`src/rtl/demux_seq_pkg.sv`:
```
// demux_select_sequencer shared types and constants.
// Holds the FSM encoding and the HOLD_CYCLES legality check.
package demux_seq_pkg;

  localparam int NUM_CH = 8;
  localparam int IDX_W  = 3;
  localparam int CNT_W  = 4;

  localparam int HOLD_MIN = 1;
  localparam int HOLD_MAX = (1 << CNT_W) - 1;

  typedef enum logic [1:0] {
    IDLE  = 2'd0,
    SETUP = 2'd1,
    DRIVE = 2'd2,
    GAP   = 2'd3
  } state_t;

  function automatic bit hold_ok(input int h);
    return (h >= HOLD_MIN) && (h <= HOLD_MAX);
  endfunction

endpackage

```
`src/rtl/rr_arbiter8.sv`:
```
// Rotating-start priority finder over eight requests.
// Searches upward from start, wrapping mod 8; first set bit wins.
module rr_arbiter8
  import demux_seq_pkg::*;
(
  input  logic [NUM_CH-1:0] req,
  input  logic [IDX_W-1:0]  start,
  output logic [IDX_W-1:0]  idx,
  output logic              found
);

  logic [IDX_W-1:0] c;

  always_comb begin
    idx   = '0;
    found = 1'b0;
    c     = '0;
    for (int k = 0; k < NUM_CH; k++) begin
      c = start + IDX_W'(k);
      if (!found && req[c]) begin
        found = 1'b1;
        idx   = c;
      end
    end
  end

endmodule

```
`src/rtl/demux_select_sequencer.sv`:
```
// Arbitrates eight requests and drives demux selects and strobe.
// `ROUND_ROBIN_EN selects rotating priority; default is fixed.
module demux_select_sequencer
  import demux_seq_pkg::*;
#(
  parameter int HOLD_CYCLES = 2
) (
  input  logic             clk,
  input  logic             rst,
  input  logic [NUM_CH-1:0] req,
  output logic             s0,
  output logic             s1,
  output logic             s2,
  output logic             d,
  output logic [IDX_W-1:0] grant_idx,
  output logic             busy,
  output logic             done
);

  if (!hold_ok(HOLD_CYCLES)) begin : g_hold_bad
    $error("HOLD_CYCLES must be within 1..15");
  end

  localparam logic [CNT_W-1:0] CNT_LOAD = CNT_W'(HOLD_CYCLES - 1);

  state_t           state, state_n;
  logic [IDX_W-1:0] sel, sel_n;
  logic [CNT_W-1:0] cnt, cnt_n;
  logic             d_n, busy_n, done_n;
  logic [IDX_W-1:0] start;
  logic [IDX_W-1:0] arb_idx;
  logic             arb_found;

`ifdef ROUND_ROBIN_EN
  logic [IDX_W-1:0] ptr, ptr_n;
  assign start = ptr;
`else
  assign start = '0;
`endif

  rr_arbiter8 u_arb (
    .req   (req),
    .start (start),
    .idx   (arb_idx),
    .found (arb_found)
  );

  always_comb begin
    state_n = state;
    sel_n   = sel;
    cnt_n   = cnt;
    d_n     = 1'b0;
    done_n  = 1'b0;
`ifdef ROUND_ROBIN_EN
    ptr_n   = ptr;
`endif
    unique case (state)
      IDLE: begin
        if (arb_found) begin
          state_n = SETUP;
          sel_n   = arb_idx;
        end
      end
      SETUP: begin
        state_n = DRIVE;
        cnt_n   = CNT_LOAD;
        d_n     = 1'b1;
      end
      DRIVE: begin
        if (cnt == '0) begin
          state_n = GAP;
          done_n  = 1'b1;
        end else begin
          cnt_n = cnt - 1'b1;
          d_n   = 1'b1;
        end
      end
      GAP: begin
        state_n = IDLE;
`ifdef ROUND_ROBIN_EN
        ptr_n   = sel + 1'b1;
`endif
      end
      default: state_n = IDLE;
    endcase
    busy_n = (state_n != IDLE);
  end

  // Outputs are computed for the next state so they all come from flops.
  always_ff @(posedge clk) begin
    if (rst) begin
      state <= IDLE;
      sel   <= '0;
      cnt   <= '0;
      d     <= 1'b0;
      busy  <= 1'b0;
      done  <= 1'b0;
`ifdef ROUND_ROBIN_EN
      ptr   <= '0;
`endif
    end else begin
      state <= state_n;
      sel   <= sel_n;
      cnt   <= cnt_n;
      d     <= d_n;
      busy  <= busy_n;
      done  <= done_n;
`ifdef ROUND_ROBIN_EN
      ptr   <= ptr_n;
`endif
    end
  end

  assign s0        = sel[2];
  assign s1        = sel[1];
  assign s2        = sel[0];
  assign grant_idx = sel;

endmodule
```
`config.mk`:
```
export PLATFORM = asap7
export DESIGN_NAME = demux_select_sequencer
export DESIGN_NICKNAME = d
export VERILOG_FILES = /design/src/rtl/demux_seq_pkg.sv /design/src/rtl/rr_arbiter8.sv /design/src/rtl/demux_select_sequencer.sv
export SDC_FILE = /design/constraint.sdc
export NUM_CORES = 1
export LEC_CHECK = 0
export ABC_CLOCK_PERIOD_IN_PS = 575
export BUFFER_PORTS_ARGS = -buffer_cell BUFx4_ASAP7_75t_R
export CAP_MARGIN = 10
export CORE_MARGIN = 1
export CORE_UTILIZATION = 40
export CORNER = BC
export CTS_CLUSTER_SIZE = 30
export DETAILED_ROUTE_END_ITERATION = 7
export PLACE_DENSITY = 0.64
export SLEW_MARGIN = 20
export SYNTH_ARGS = -nofsm -noshare
export SYNTH_HDL_FRONTEND = slang
export SYNTH_HIERARCHICAL = 1
export SYNTH_MINIMUM_KEEP_SIZE = 0
export SYNTH_SLANG_ARGS = --single-unit
```
`constraint.sdc`:
```
# times in ps, capacitances in fF
create_clock -name clk -period 575 [get_ports clk]
set_input_delay 115 -clock clk [delete_from_list [all_inputs] [get_ports clk]]
set_output_delay 115 -clock clk [all_outputs]
set_load 1 [all_outputs]
```
Word level (Yosys, flattened, before mapping)

Cells that the tools add are included.

Register bits: 12
Bits of input ports: 10
Output and inout bits: 9

$add $sub $neg: 1
Equal/unequal tests: 4
Mux-type cells: 23
Bitwise gates (word level): 1
Reduce and logical (&&, ||, !) cells: 21

Operator list:

| operator              | count |
|---|---|
| $mux W3               | 4 |
| $mux W1               | 11 |
| $mux W2               | 4 |
| $pmux W2 S4           | 1 |
| $pmux W4 S2           | 1 |
| $logic_and A1 B1 Y1   | 7 |
| $logic_not A1 Y1      | 7 |
| $eq A2 B2 Y1 const B  | 2 |
| $logic_not A4 Y1      | 1 |
| $mux W4               | 1 |
| $reduce_and A2 Y1     | 2 |
| $reduce_bool A2 Y1    | 2 |
| $sub A4 B1 Y4 const B | 1 |
| $eq A2 B1 Y1 const B  | 1 |
| $logic_not A2 Y1      | 1 |
| $ne A2 B2 Y1 const B  | 1 |
| $pmux W1 S2           | 1 |
| $reduce_or A2 Y1      | 1 |
| $not A1 Y1            | 1 |

Logic depth before layout (Yosys ltp)

Gate-level depths: netlist (run 1).

Word-level depth: 25
Mapped depth: 11
Depth with buffers taken out: 9

Modules after synthesis

The synthesis (run 1) kept the hierarchy.

Modules (own cells, without submodules):

| module                 | instances | cells an instance | area each (µm²) | sequential area each (µm²) |
|---|---|---|---|---|
| rr_arbiter8            | 1         | 136               | 14.376          | 0.000 |
| demux_select_sequencer | 1         | 67                | 8.894           | 3.499 |

Worst setup path before layout (run 1)

No wires, ideal clock.

Path kind: input-to-reg
Start point: input port req[0]
End point: register sel[1] (netlist: grant_idx[1])
Setup time: 10.2 ps
Data arrival time: 292.8 ps
Required time: 564.8 ps
Slack: 272.0 ps
Stages on the path: 9
Cells stage by stage: INVx1 > OA211x2 > OR3x2 > AND4x2 > AND3x1 > OA31x2 > OR4x2 > OR2x2 > OA211x2

RTL lines:

| element                | line                          | RTL |
|---|---|---|
| start: declaration     | demux_select_sequencer.sv:10  | `input logic [NUM_CH-1:0] req,` |
| $mux W1 *              | rr_arbiter8.sv:20             | `if (!found && req[c]) begin` |
| $logic_not A1 Y1       | rr_arbiter8.sv:20             |  |
| $logic_and A1 B1 Y1    | rr_arbiter8.sv:20             |  |
| $mux W1 *              | rr_arbiter8.sv:20             |  |
| $logic_not A1 Y1       | rr_arbiter8.sv:20             |  |
| $logic_and A1 B1 Y1    | rr_arbiter8.sv:20             |  |
| $mux W1                | rr_arbiter8.sv:20             |  |
| $logic_not A1 Y1       | rr_arbiter8.sv:20             |  |
| [... 7 more ...]       | n/a                           |  |
| $mux W1                | rr_arbiter8.sv:20             |  |
| $logic_not A1 Y1       | rr_arbiter8.sv:20             |  |
| $logic_and A1 B1 Y1    | rr_arbiter8.sv:20             |  |
| $mux W1                | rr_arbiter8.sv:20             |  |
| $logic_not A1 Y1       | rr_arbiter8.sv:20             |  |
| $logic_and A1 B1 Y1    | rr_arbiter8.sv:20             |  |
| $mux W3 *              | rr_arbiter8.sv:20             |  |
| named net arb_idx[1]   | demux_select_sequencer.sv:31  | `logic [IDX_W-1:0] arb_idx;` |
| end signal: assignment | demux_select_sequencer.sv:103 | `sel <= sel_n;` |
| end: declaration       | demux_select_sequencer.sv:27  | `logic [IDX_W-1:0] sel, sel_n;` |

The timed path passes the listed nets; every way through them passes the cells marked *.
A chain may end at the register's enable or synchronous reset.

Worst setup path after layout (run 1)

Start point: input port req[0]
End point: register sel[1] (netlist: grant_idx[1])

Cells in the longest elaborated chain, start to end: 23

RTL lines:

| element                       | line                         | RTL |
|---|---|---|
| $mux W1 *                     | rr_arbiter8.sv:20            |  |
| $logic_not A1 Y1              | rr_arbiter8.sv:20            |  |
| $logic_and A1 B1 Y1           | rr_arbiter8.sv:20            |  |
| $mux W1 *                     | rr_arbiter8.sv:20            |  |
| $logic_not A1 Y1              | rr_arbiter8.sv:20            |  |
| $logic_and A1 B1 Y1           | rr_arbiter8.sv:20            |  |
| $mux W1 *                     | rr_arbiter8.sv:20            |  |
| $logic_not A1 Y1              | rr_arbiter8.sv:20            |  |
| [... 8 more ...]              | n/a                          |  |
| $logic_not A1 Y1              | rr_arbiter8.sv:20            |  |
| $logic_and A1 B1 Y1           | rr_arbiter8.sv:20            |  |
| $mux W1 *                     | rr_arbiter8.sv:20            |  |
| $logic_not A1 Y1              | rr_arbiter8.sv:20            |  |
| $logic_and A1 B1 Y1           | rr_arbiter8.sv:20            |  |
| $mux W1 *                     | rr_arbiter8.sv:20            |  |
| named net arb_found           | demux_select_sequencer.sv:32 | `logic arb_found;` |
| $reduce_and A2 Y1 (no line) * | n/a                          |  |

Marks and branches as above.

==> impl_metrics.yaml, run 1 <==
floorplan:
  die_w_microns: 9.63
  dieArea_sq_um: 92.7
  core-area_sq_um: 55.1
  die_h_microns: 9.63
  ios: 19
  start_util_pct: 42.2
  rows: 27
worst_setup_path:
  ff2ff_path_depth: 3
  start_kind: "input port"
  cp-end-kind: "register"
  worst-path-max-fanout: 6
  critical_path_class: "input port to register"
  crit_arrival_ps: 318
  critical_path_required_ps: 597
  worstPathCellList: "BUFx4, INVx1, OA211x2, OR3x2, AND4x2, NAND2x1, OR5x1, NAND3x1, OR2x2, OA211x2"
  crit_path_frequent_cell: "OA211x2"
  slowest_stage: "AND4x2"
  slowest_delay_ps: 33
placed_design:
  hpwl_microns: 330
  gp_congestion: 0.527
  io_buffer_count: 18
  dp.cells: 269
min_path:
  hp-class: "register to register"
  whs_path_depth: 1
logic_synthesis:
  synth_most_common_cell: "OA211x2"
  synth_top_area_cell: "DFFHQNx1"
  syn-instance-count: 203
  synth-seq-cells: 12
  syn-cell-area_sq_um: 23.3
  async_flop_share_pct: 0
  ys_seq_area_share_pct: 15.0
  yosys-top-cells-area: "DFFHQNx1 15%, OA211x2 13%, NAND2x1 6.0%"
  ys.flop_type: "DFFHQNx1"
  yosys_warnings: 33
  netlist.area_leader.share_pct: 15.0
  syn_avg_cell_area_sq_um: 0.115
  synth.distinct_cells: 42
  yosys-top-cells-count: "25 x OA211x2, 24 x INVx1, 16 x NAND2x1, 15 x AND2x2, 12 x DFFHQNx1"
routing:
  vias: 1746
  routed_via_density: 6.42
  ant_nets: 0
  drc_errors: 0
  drt-total-wl_microns: 408
  drtIter0Drc: 16
  firstDrtPassIters: 4
  wl_per_cell_microns: 1.50
sta:
  setup_viol: 0
  min_period_over_period_pct: 51.4
  final-hold-violation-count: 0
  skew_ps: 1.90
  finalCriticalPeriod_ps: 296
  drv_slew: 0
  tightest_slew_ps: 95.5
  rsz0062_at_grt: "false"
  max_freq_mhz: 3380
  relSlewSlack_pct: 70.1
  fin_tns_setup_ps: 0
clocking:
  cts_sinks: 12
  cts_setup_buffers: 0
  clk_latency_ps: 30
  clkSlewWorstSetupHoldPaths_ps: 16
  clock_tree.buffer_depth: 2
  cts_hold_buf: 0
  cts_resized: 0
  tritoncts: "done"
  htreeDepth: 1
  cts_buffers: 3
  cts-root-buf: "BUFx2"
global_route:
  grt_pass1_vias: 1577
  grt_max_degree: 29
  grtUsageTotal_pct: 5.69
  grt_first_pass_wirelength_microns: 688
  grt_overflow_total: 0
finish:
  drive_above_1_share_pct: 48.6
  utilization_pct: 46.1
  multi_input_area_sq_um: 16.7
  area_growth_pct: 9.21
  seqCellArea_sq_um: 3.50
  layout.nets: 230
  diodes: 0
  layout.cells.non_filler: 272
  fill_cells: 308
status:
  status: "completed"
power:
  max-vdd-ir-drop_mv: 1.39
  p_per_area_nw_per_um2: 7300
  leakage_nw: 17.0
flow_run:
  max_cap_violations: 0
[cell usage in the layout (no fill, tap or decap), drive strengths merged, types with 5 or more instances in the layout]
cell	Yosys	routed
OA21	8	8
DFFHQN	12	12
AND3	7	7
NAND2	20	20
AO21	11	11
INV	26	26
TIELO	1	8
OR3	14	14
AND4	9	9
OA211	25	25
OR2	5	5
BUF	13	21
OAI21	6	6
XNOR2	6	6
AND2	15	15
[worst max-delay path, delay by kind of cell]
kind / cells / cell delay (ps)
buf+inv: 2 / 29
compound gates: 2 / 42
simple gates: 6 / 130
[cells by family after synthesis]
logic type                synth area share, %
buffers and inverters                    13.0
and+or+nand+nor                          34.6
other                                   0.188
xor gates and xnor gates                 4.95
AOI/OAI and AO/OA                        32.2
DFF                                      15.0
[sequential cells by signal (all words and copies together) (netlist names)]
name	count
done	1
d	1
busy	1
state	2
cnt	4
grant_idx	3
[metal layers]
layer | vias to the layer above | part of all wire [%] | wire [microns] | global-route usage (%)
M7 | - | 0 | 0 | 0
M6 | 0 | 0 | 0 | 0
M5 | 0 | 1.2 | 5 | 1.37
M4 | 7 | 7.4 | 30 | 1.27
M3 | 66 | 52 | 213 | 12.4
M2 | 934 | 39 | 159 | 12.3
M1 | 739 | - | - | -
[cell type report]
cell class	count	area share [%]
Tie cell	8	1.38
Inverter	26	4.88
Clock buffer	3	0.861
Sequential cell	12	13.8
Tap cell	54	6.20
Timing Repair Buffer	18	7.23
Multi-Input combinational cell	151	65.7
[final timing paths]
path                          endpoint  slack (ps)                start
max          grant_idx[1]$_SDFFE_PP0P_         279               req[0]
max reg2reg  grant_idx[1]$_SDFFE_PP0P_         415  state[1]$_SDFF_PP0_
min reg2reg            done$_SDFF_PP0_          50  cnt[2]$_SDFFE_PP0P_
min                    done$_SDFF_PP0_          50  cnt[2]$_SDFFE_PP0P_
[report_power, final]
part           switching (mW)  internal, mW  leakage, nW  total (mW)
registers              0.0141        0.0479         1.93      0.0620
logic                  0.0458        0.0607         14.9       0.107
clock network          0.0101       0.00707        0.130      0.0171
[per-stage QoR]
step	total power, mW	hold WS (ps)	worst slack, ps	area (sq um)
after floorplan	0.158	46.3	272	23.6
after global placement	0.168	49.3	242	25.2
after detailed placement	0.169	48.9	242	25.2
after CTS	0.185	49.7	280	25.4
after global routing	0.193	51.2	274	25.4
final	0.186	49.7	279	25.4
(Power assumes the default switching activity.)
==> run 2, diff against run 1 <==
--- a/config.mk
+++ b/config.mk
@@ -5,7 +5,7 @@
 export SDC_FILE = /design/constraint.sdc
 export NUM_CORES = 1
 export LEC_CHECK = 0
-export ABC_CLOCK_PERIOD_IN_PS = 575
+export ABC_CLOCK_PERIOD_IN_PS = 300
 export BUFFER_PORTS_ARGS = -buffer_cell BUFx4_ASAP7_75t_R
 export CAP_MARGIN = 10
 export CORE_MARGIN = 1
==> constraint.sdc (replaced) <==
# times in ps, capacitances in fF
create_clock -name clk -period 300 [get_ports clk]
set_input_delay 60 -clock clk [delete_from_list [all_inputs] [get_ports clk]]
set_output_delay 60 -clock clk [all_outputs]
set_load 1 [all_outputs]
==> run 2 against run 1 <==
Effect of this change: routed wire length shrank 2.9%; worst setup slack got worse by 220 ps; final cell count stayed put; combinational power is 91% higher; register-to-register slack worse by 280 ps; global-route usage down 0.11 points; critical path depth is the same; first-iteration DRC count is 110% higher; non-clock buffer count did not move; count of clock-buffer cells in the layout unchanged; worst hold slack worse by 11 ps; sequential share of layout area is the same; critical path type unchanged.
==> impl_metrics.yaml, run 2 (same netlist as run 1, synthesis figures left out) <==
power:
  p_per_area_nw_per_um2: 14000
  max-vdd-ir-drop_mv: 2.54
  leakage_nw: 17.0
  power_mw: 0.355
finish:
  top_register: "cnt"
  diodes: 0
  layout.nets: 230
  drive_above_1_share_pct: 48.6
  area_growth_pct: 9.21
  final_common_cell: "OA211x2"
  seqCellArea_sq_um: 3.50
  fill_cells: 301
  layout.cells.most_common_list: "25 x OA211x2, 24 x INVx1, 18 x BUFx4, 16 x NAND2x1, 15 x AND2x2"
  multi_input_area_sq_um: 16.7
  utilization_pct: 46.1
  largest_reg_flops: 4
floorplan:
  die_w_microns: 9.63
  dieArea_sq_um: 92.7
  rows: 27
  ios: 19
  start_util_pct: 42.2
  core-area_sq_um: 55.1
  die_h_microns: 9.63
sta:
  fin_ws_ps: 59.7
  max_freq_mhz: 4160
  final-hold-violation-count: 0
  fin_tns_setup_ps: 0
  setup_viol: 0
  drv_slew: 0
  min_period_over_period_pct: 80.1
  relSlewSlack_pct: 70.5
  tightest_slew_ps: 94.4
  finalCriticalPeriod_ps: 240
  holdWs_ps: 38.6
  rsz0062_at_grt: "false"
  skew_ps: 1.63
clocking:
  cts_buffers: 3
  cts_hold_buf: 0
  tritoncts: "done"
  cts_setup_buffers: 0
  cts-root-buf: "BUFx2"
  clk_latency_ps: 30
  clkSlewWorstSetupHoldPaths_ps: 15
  htreeDepth: 1
  cts_sinks: 12
  clock_tree.buffer_depth: 2
  cts_resized: 0
global_route:
  grtUsageTotal_pct: 5.58
  grt_max_degree: 29
  grt_pass1_vias: 1550
  grt_overflow_total: 0
  grt_first_pass_wirelength_microns: 673
placed_design:
  io_buffer_count: 18
  hpwl_microns: 325
  post-place-ws_ps: 21.7
  gp_congestion: 0.527
routing:
  drt-total-wl_microns: 396
  ant_nets: 0
  wl_per_cell_microns: 1.46
  vias: 1707
  drc_errors: 0
  routed_via_density: 6.28
  firstDrtPassIters: 2
  drtIter0Drc: 33
worst_setup_path:
  cp-end-kind: "register"
  slowest_stage: "AND4x2"
  worstPathCellList: "BUFx4, INVx1, OA211x2, OR3x2, AND4x2, NAND2x1, OR5x1, NAND3x1, OR2x2, OA211x2"
  cp_top_family: "simple AND/OR/NAND/NOR gates"
  start_kind: "input port"
  worst-path-max-fanout: 6
  critical_path_class: "input port to register"
  crit_arrival_ps: 262
  crit_path_frequent_cell: "OA211x2"
  worst-path-buf-inv: 2
  critical_path_required_ps: 322
  slowest_delay_ps: 33
status:
  status: "completed"
flow_run:
  max_cap_violations: 0
min_path:
  hp-class: "input port to register"
[run 2: cell type report]
class | count | share of cell area (%)
multi-input combinational | 151 | 65.7
tap | 54 | 6.20
sequential | 12 | 13.8
inverter | 26 | 4.88
clock buffer | 3 | 0.861
tie | 8 | 1.38
timing repair buffer | 18 | 7.23
[run 2: metal layers]
metal,vias to the layer above,wire [microns],track usage (%)
M1,739,-,-
M2,886,160,12.3
M3,75,199,11.8
M4,7,32,1.36
M5,0,5,1.37
M6,0,0,0
M7,-,0,0
[run 2: stage by stage]
stage / instances / cell area, sq um
after floorplan: 210 / 23.6
after global placement: 269 / 25.2
after detailed placement: 269 / 25.2
after CTS: 272 / 25.4
after global routing: 272 / 25.4
final: 272 / 25.4
[run 2: final timing paths]
path                            cells past startpoint  slack, ps                 from                   endpoint
worst max-delay path                               10         60               req[0]  grant_idx[1]$_SDFFE_PP0P_
worst min-delay path                                2         39                  rst        state[0]$_SDFF_PP0_
worst max register to register                      3        139  state[1]$_SDFF_PP0_  grant_idx[1]$_SDFFE_PP0P_
worst min register to register                      1         50  cnt[2]$_SDFFE_PP0P_            done$_SDFF_PP0_
[run 2: report_power, final]
part	total (mW)	internal, mW	switching, mW
Combinational	0.204	0.116	0.0874
Clock	0.0323	0.0135	0.0187
Sequential	0.119	0.0919	0.0269
==> run 3, diff against run 2 <==
--- a/config.mk
+++ b/config.mk
@@ -5,7 +5,7 @@
 export SDC_FILE = /design/constraint.sdc
 export NUM_CORES = 1
 export LEC_CHECK = 0
-export ABC_CLOCK_PERIOD_IN_PS = 300
+export ABC_CLOCK_PERIOD_IN_PS = 215
 export BUFFER_PORTS_ARGS = -buffer_cell BUFx4_ASAP7_75t_R
 export CAP_MARGIN = 10
 export CORE_MARGIN = 1
@@ -13,7 +13,7 @@
 export CORNER = BC
 export CTS_CLUSTER_SIZE = 30
 export DETAILED_ROUTE_END_ITERATION = 7
-export PLACE_DENSITY = 0.64
+export PLACE_DENSITY = 0.66
 export SLEW_MARGIN = 20
 export SYNTH_ARGS = -nofsm -noshare
 export SYNTH_HDL_FRONTEND = slang
==> constraint.sdc (replaced) <==
# times in ps, capacitances in fF
create_clock -name clk -period 215 [get_ports clk]
set_input_delay 43 -clock clk [delete_from_list [all_inputs] [get_ports clk]]
set_output_delay 43 -clock clk [all_outputs]
set_load 1 [all_outputs]
==> run 3 against run 2 <==
Effect of this change: clock skew increased by 0.30 ps; sequential power is 39% higher; power is 50% higher; register-to-register slack lost 86 ps; largest power group unchanged; critical path depth unchanged; largest cell class unchanged; final area grew 8.3%.
==> impl_metrics.yaml, run 3 (same netlist as run 1, synthesis figures left out) <==
status:
  status: "completed"
sta:
  max_freq_mhz: 4710
  setup_viol: 0
  finalCriticalPeriod_ps: 212
  final-hold-violation-count: 0
  skew_ps: 1.93
  tightest_slew_ps: 95.8
  relSlewSlack_pct: 70.1
  min_period_over_period_pct: 98.7
  rsz0062_at_grt: "false"
  drv_slew: 0
worst_setup_path:
  worst-path-max-fanout: 4
  r2r-end: "grant_idx[2]$_SDFFE_PP0P_"
  start_kind: "input port"
  critical_path_required_ps: 244
  critical_path_class: "input port to register"
  timing.rr.start: "state[1]$_SDFF_PP0_"
  cp-end-kind: "register"
  ff2ff_path_depth: 3
  crit_arrival_ps: 241
  ff2ff_setup_slack_ps: 53
clocking:
  clkSlewWorstSetupHoldPaths_ps: 16
  cts_hold_buf: 0
  cts_buffers: 3
  cts_resized: 0
  cts_setup_buffers: 0
  tritoncts: "done"
  clk_latency_ps: 30
  htreeDepth: 1
  cts_sinks: 12
  cts-root-buf: "BUFx2"
  clock_tree.buffer_depth: 2
power:
  seqPwrFrac_pct: 31.2
  internal-power_mw: 0.339
  max-vdd-ir-drop_mv: 3.93
  leakage_nw: 18.6
  p_per_area_nw_per_um2: 19300
  switching_share_pct: 36.3
  p_sw_mw: 0.193
  pwr-share-clk_pct: 11.1
  power_mw: 0.532
  power_frac_comb_pct: 57.8
routing:
  drc_errors: 0
  vias: 1866
  drt-total-wl_microns: 401
  routed_via_density: 6.33
  firstDrtPassIters: 2
  ant_nets: 0
  drtIter0Drc: 25
  wl_per_cell_microns: 1.36
finish:
  drive_above_1_share_pct: 54.4
  final_common_cell: "OA211x2"
  fill_cells: 303
  diodes: 0
  layout.nets: 252
  layout.cells.non_filler: 295
  largest_reg_flops: 4
  layout.cells.most_common_list: "25 x OA211x2, 22 x INVx1, 22 x BUFx3, 18 x BUFx4, 16 x NAND2x1"
  area_growth_pct: 18.3
  top_register: "cnt"
min_path:
  hp-class: "input port to register"
  whs_path_depth: 2
  holdCritStartpoint: "rst"
  holdPathEnd: "state[0]$_SDFF_PP0_"
floorplan:
  core-area_sq_um: 55.1
  ios: 19
  dieArea_sq_um: 92.7
  rows: 27
  die_w_microns: 9.63
  start_util_pct: 42.2
  die_h_microns: 9.63
global_route:
  grtUsageTotal_pct: 5.69
  grt_max_degree: 29
  grt_pass1_vias: 1677
  grt_first_pass_wirelength_microns: 691
  grt_overflow_total: 0
placed_design:
  gp_congestion: 0.528
  hpwl_microns: 325
  dp.cells: 290
  io_buffer_count: 18
flow_run:
  max_cap_violations: 0
run 3: critical path: stages:
cell     delay, ps
BUFx4           15
INVx1            7
OA211x2         25
OR3x1           29
AND2x2          20
AND3x1          13
OA31x2          17
OR4x2           29
OR2x2           16
OA211x2         26
run 3: worst max path at each step:
stage                       from                   endpoint  slack (ps)
after global placement    req[5]  grant_idx[1]$_SDFFE_PP0P_         -36
after CTS                 req[5]  grant_idx[1]$_SDFFE_PP0P_           2
after detailed placement  req[5]  grant_idx[1]$_SDFFE_PP0P_         -37
after global routing      req[5]  grant_idx[1]$_SDFFE_PP0P_        0.06
after floorplan           req[1]  grant_idx[1]$_SDFFE_PP0P_         -13
final                     req[5]  grant_idx[1]$_SDFFE_PP0P_           3
run 3: through the flow:
step	TNS, ps	cell area [sq um]	hold WS, ps	setup WS, ps	utilization, %
after floorplan	-32.6	23.6	37.7	-12.7	-
final	0	27.5	21.4	2.79	49.9
after detailed placement	-145	27.1	48.8	-36.9	49.2
after global placement	-136	27.1	49.3	-36.4	49.2
after global routing	0	27.5	20.6	0.0598	49.9
after CTS	0	27.4	21.3	1.67	49.8
run 3: power by group through the flow:
stage	sequential (mW)	combinational [mW]	clock [mW]
finish	0.166	0.308	0.0589
global route	0.168	0.321	0.0611
CTS	0.166	0.304	0.0587
detailed placement	0.169	0.303	0
global placement	0.170	0.302	0
floorplan	0.152	0.270	0
run 3: layout make-up:
type	instances	area, sq um	share of cell area (%)
Multi-Input combinational cell	151	16.7	60.6
Timing Repair Buffer	40	3.76	13.7
Sequential cell	12	3.50	12.7
Tap cell	54	1.57	5.72
Inverter	26	1.31	4.77
Tie cell	8	0.350	1.27
Clock buffer	4	0.335	1.22
run 3: routing by layer:
metal / vias to the layer above / GRT usage, % / wire length [microns]
M5: 0 / 1.51 / 5
M3: 69 / 12.6 / 208
M2: 1006 / 12.0 / 155
M6: 0 / 0 / 0
M4: 6 / 1.27 / 31
M1: 785 / - / -
M7: - / 0 / 0
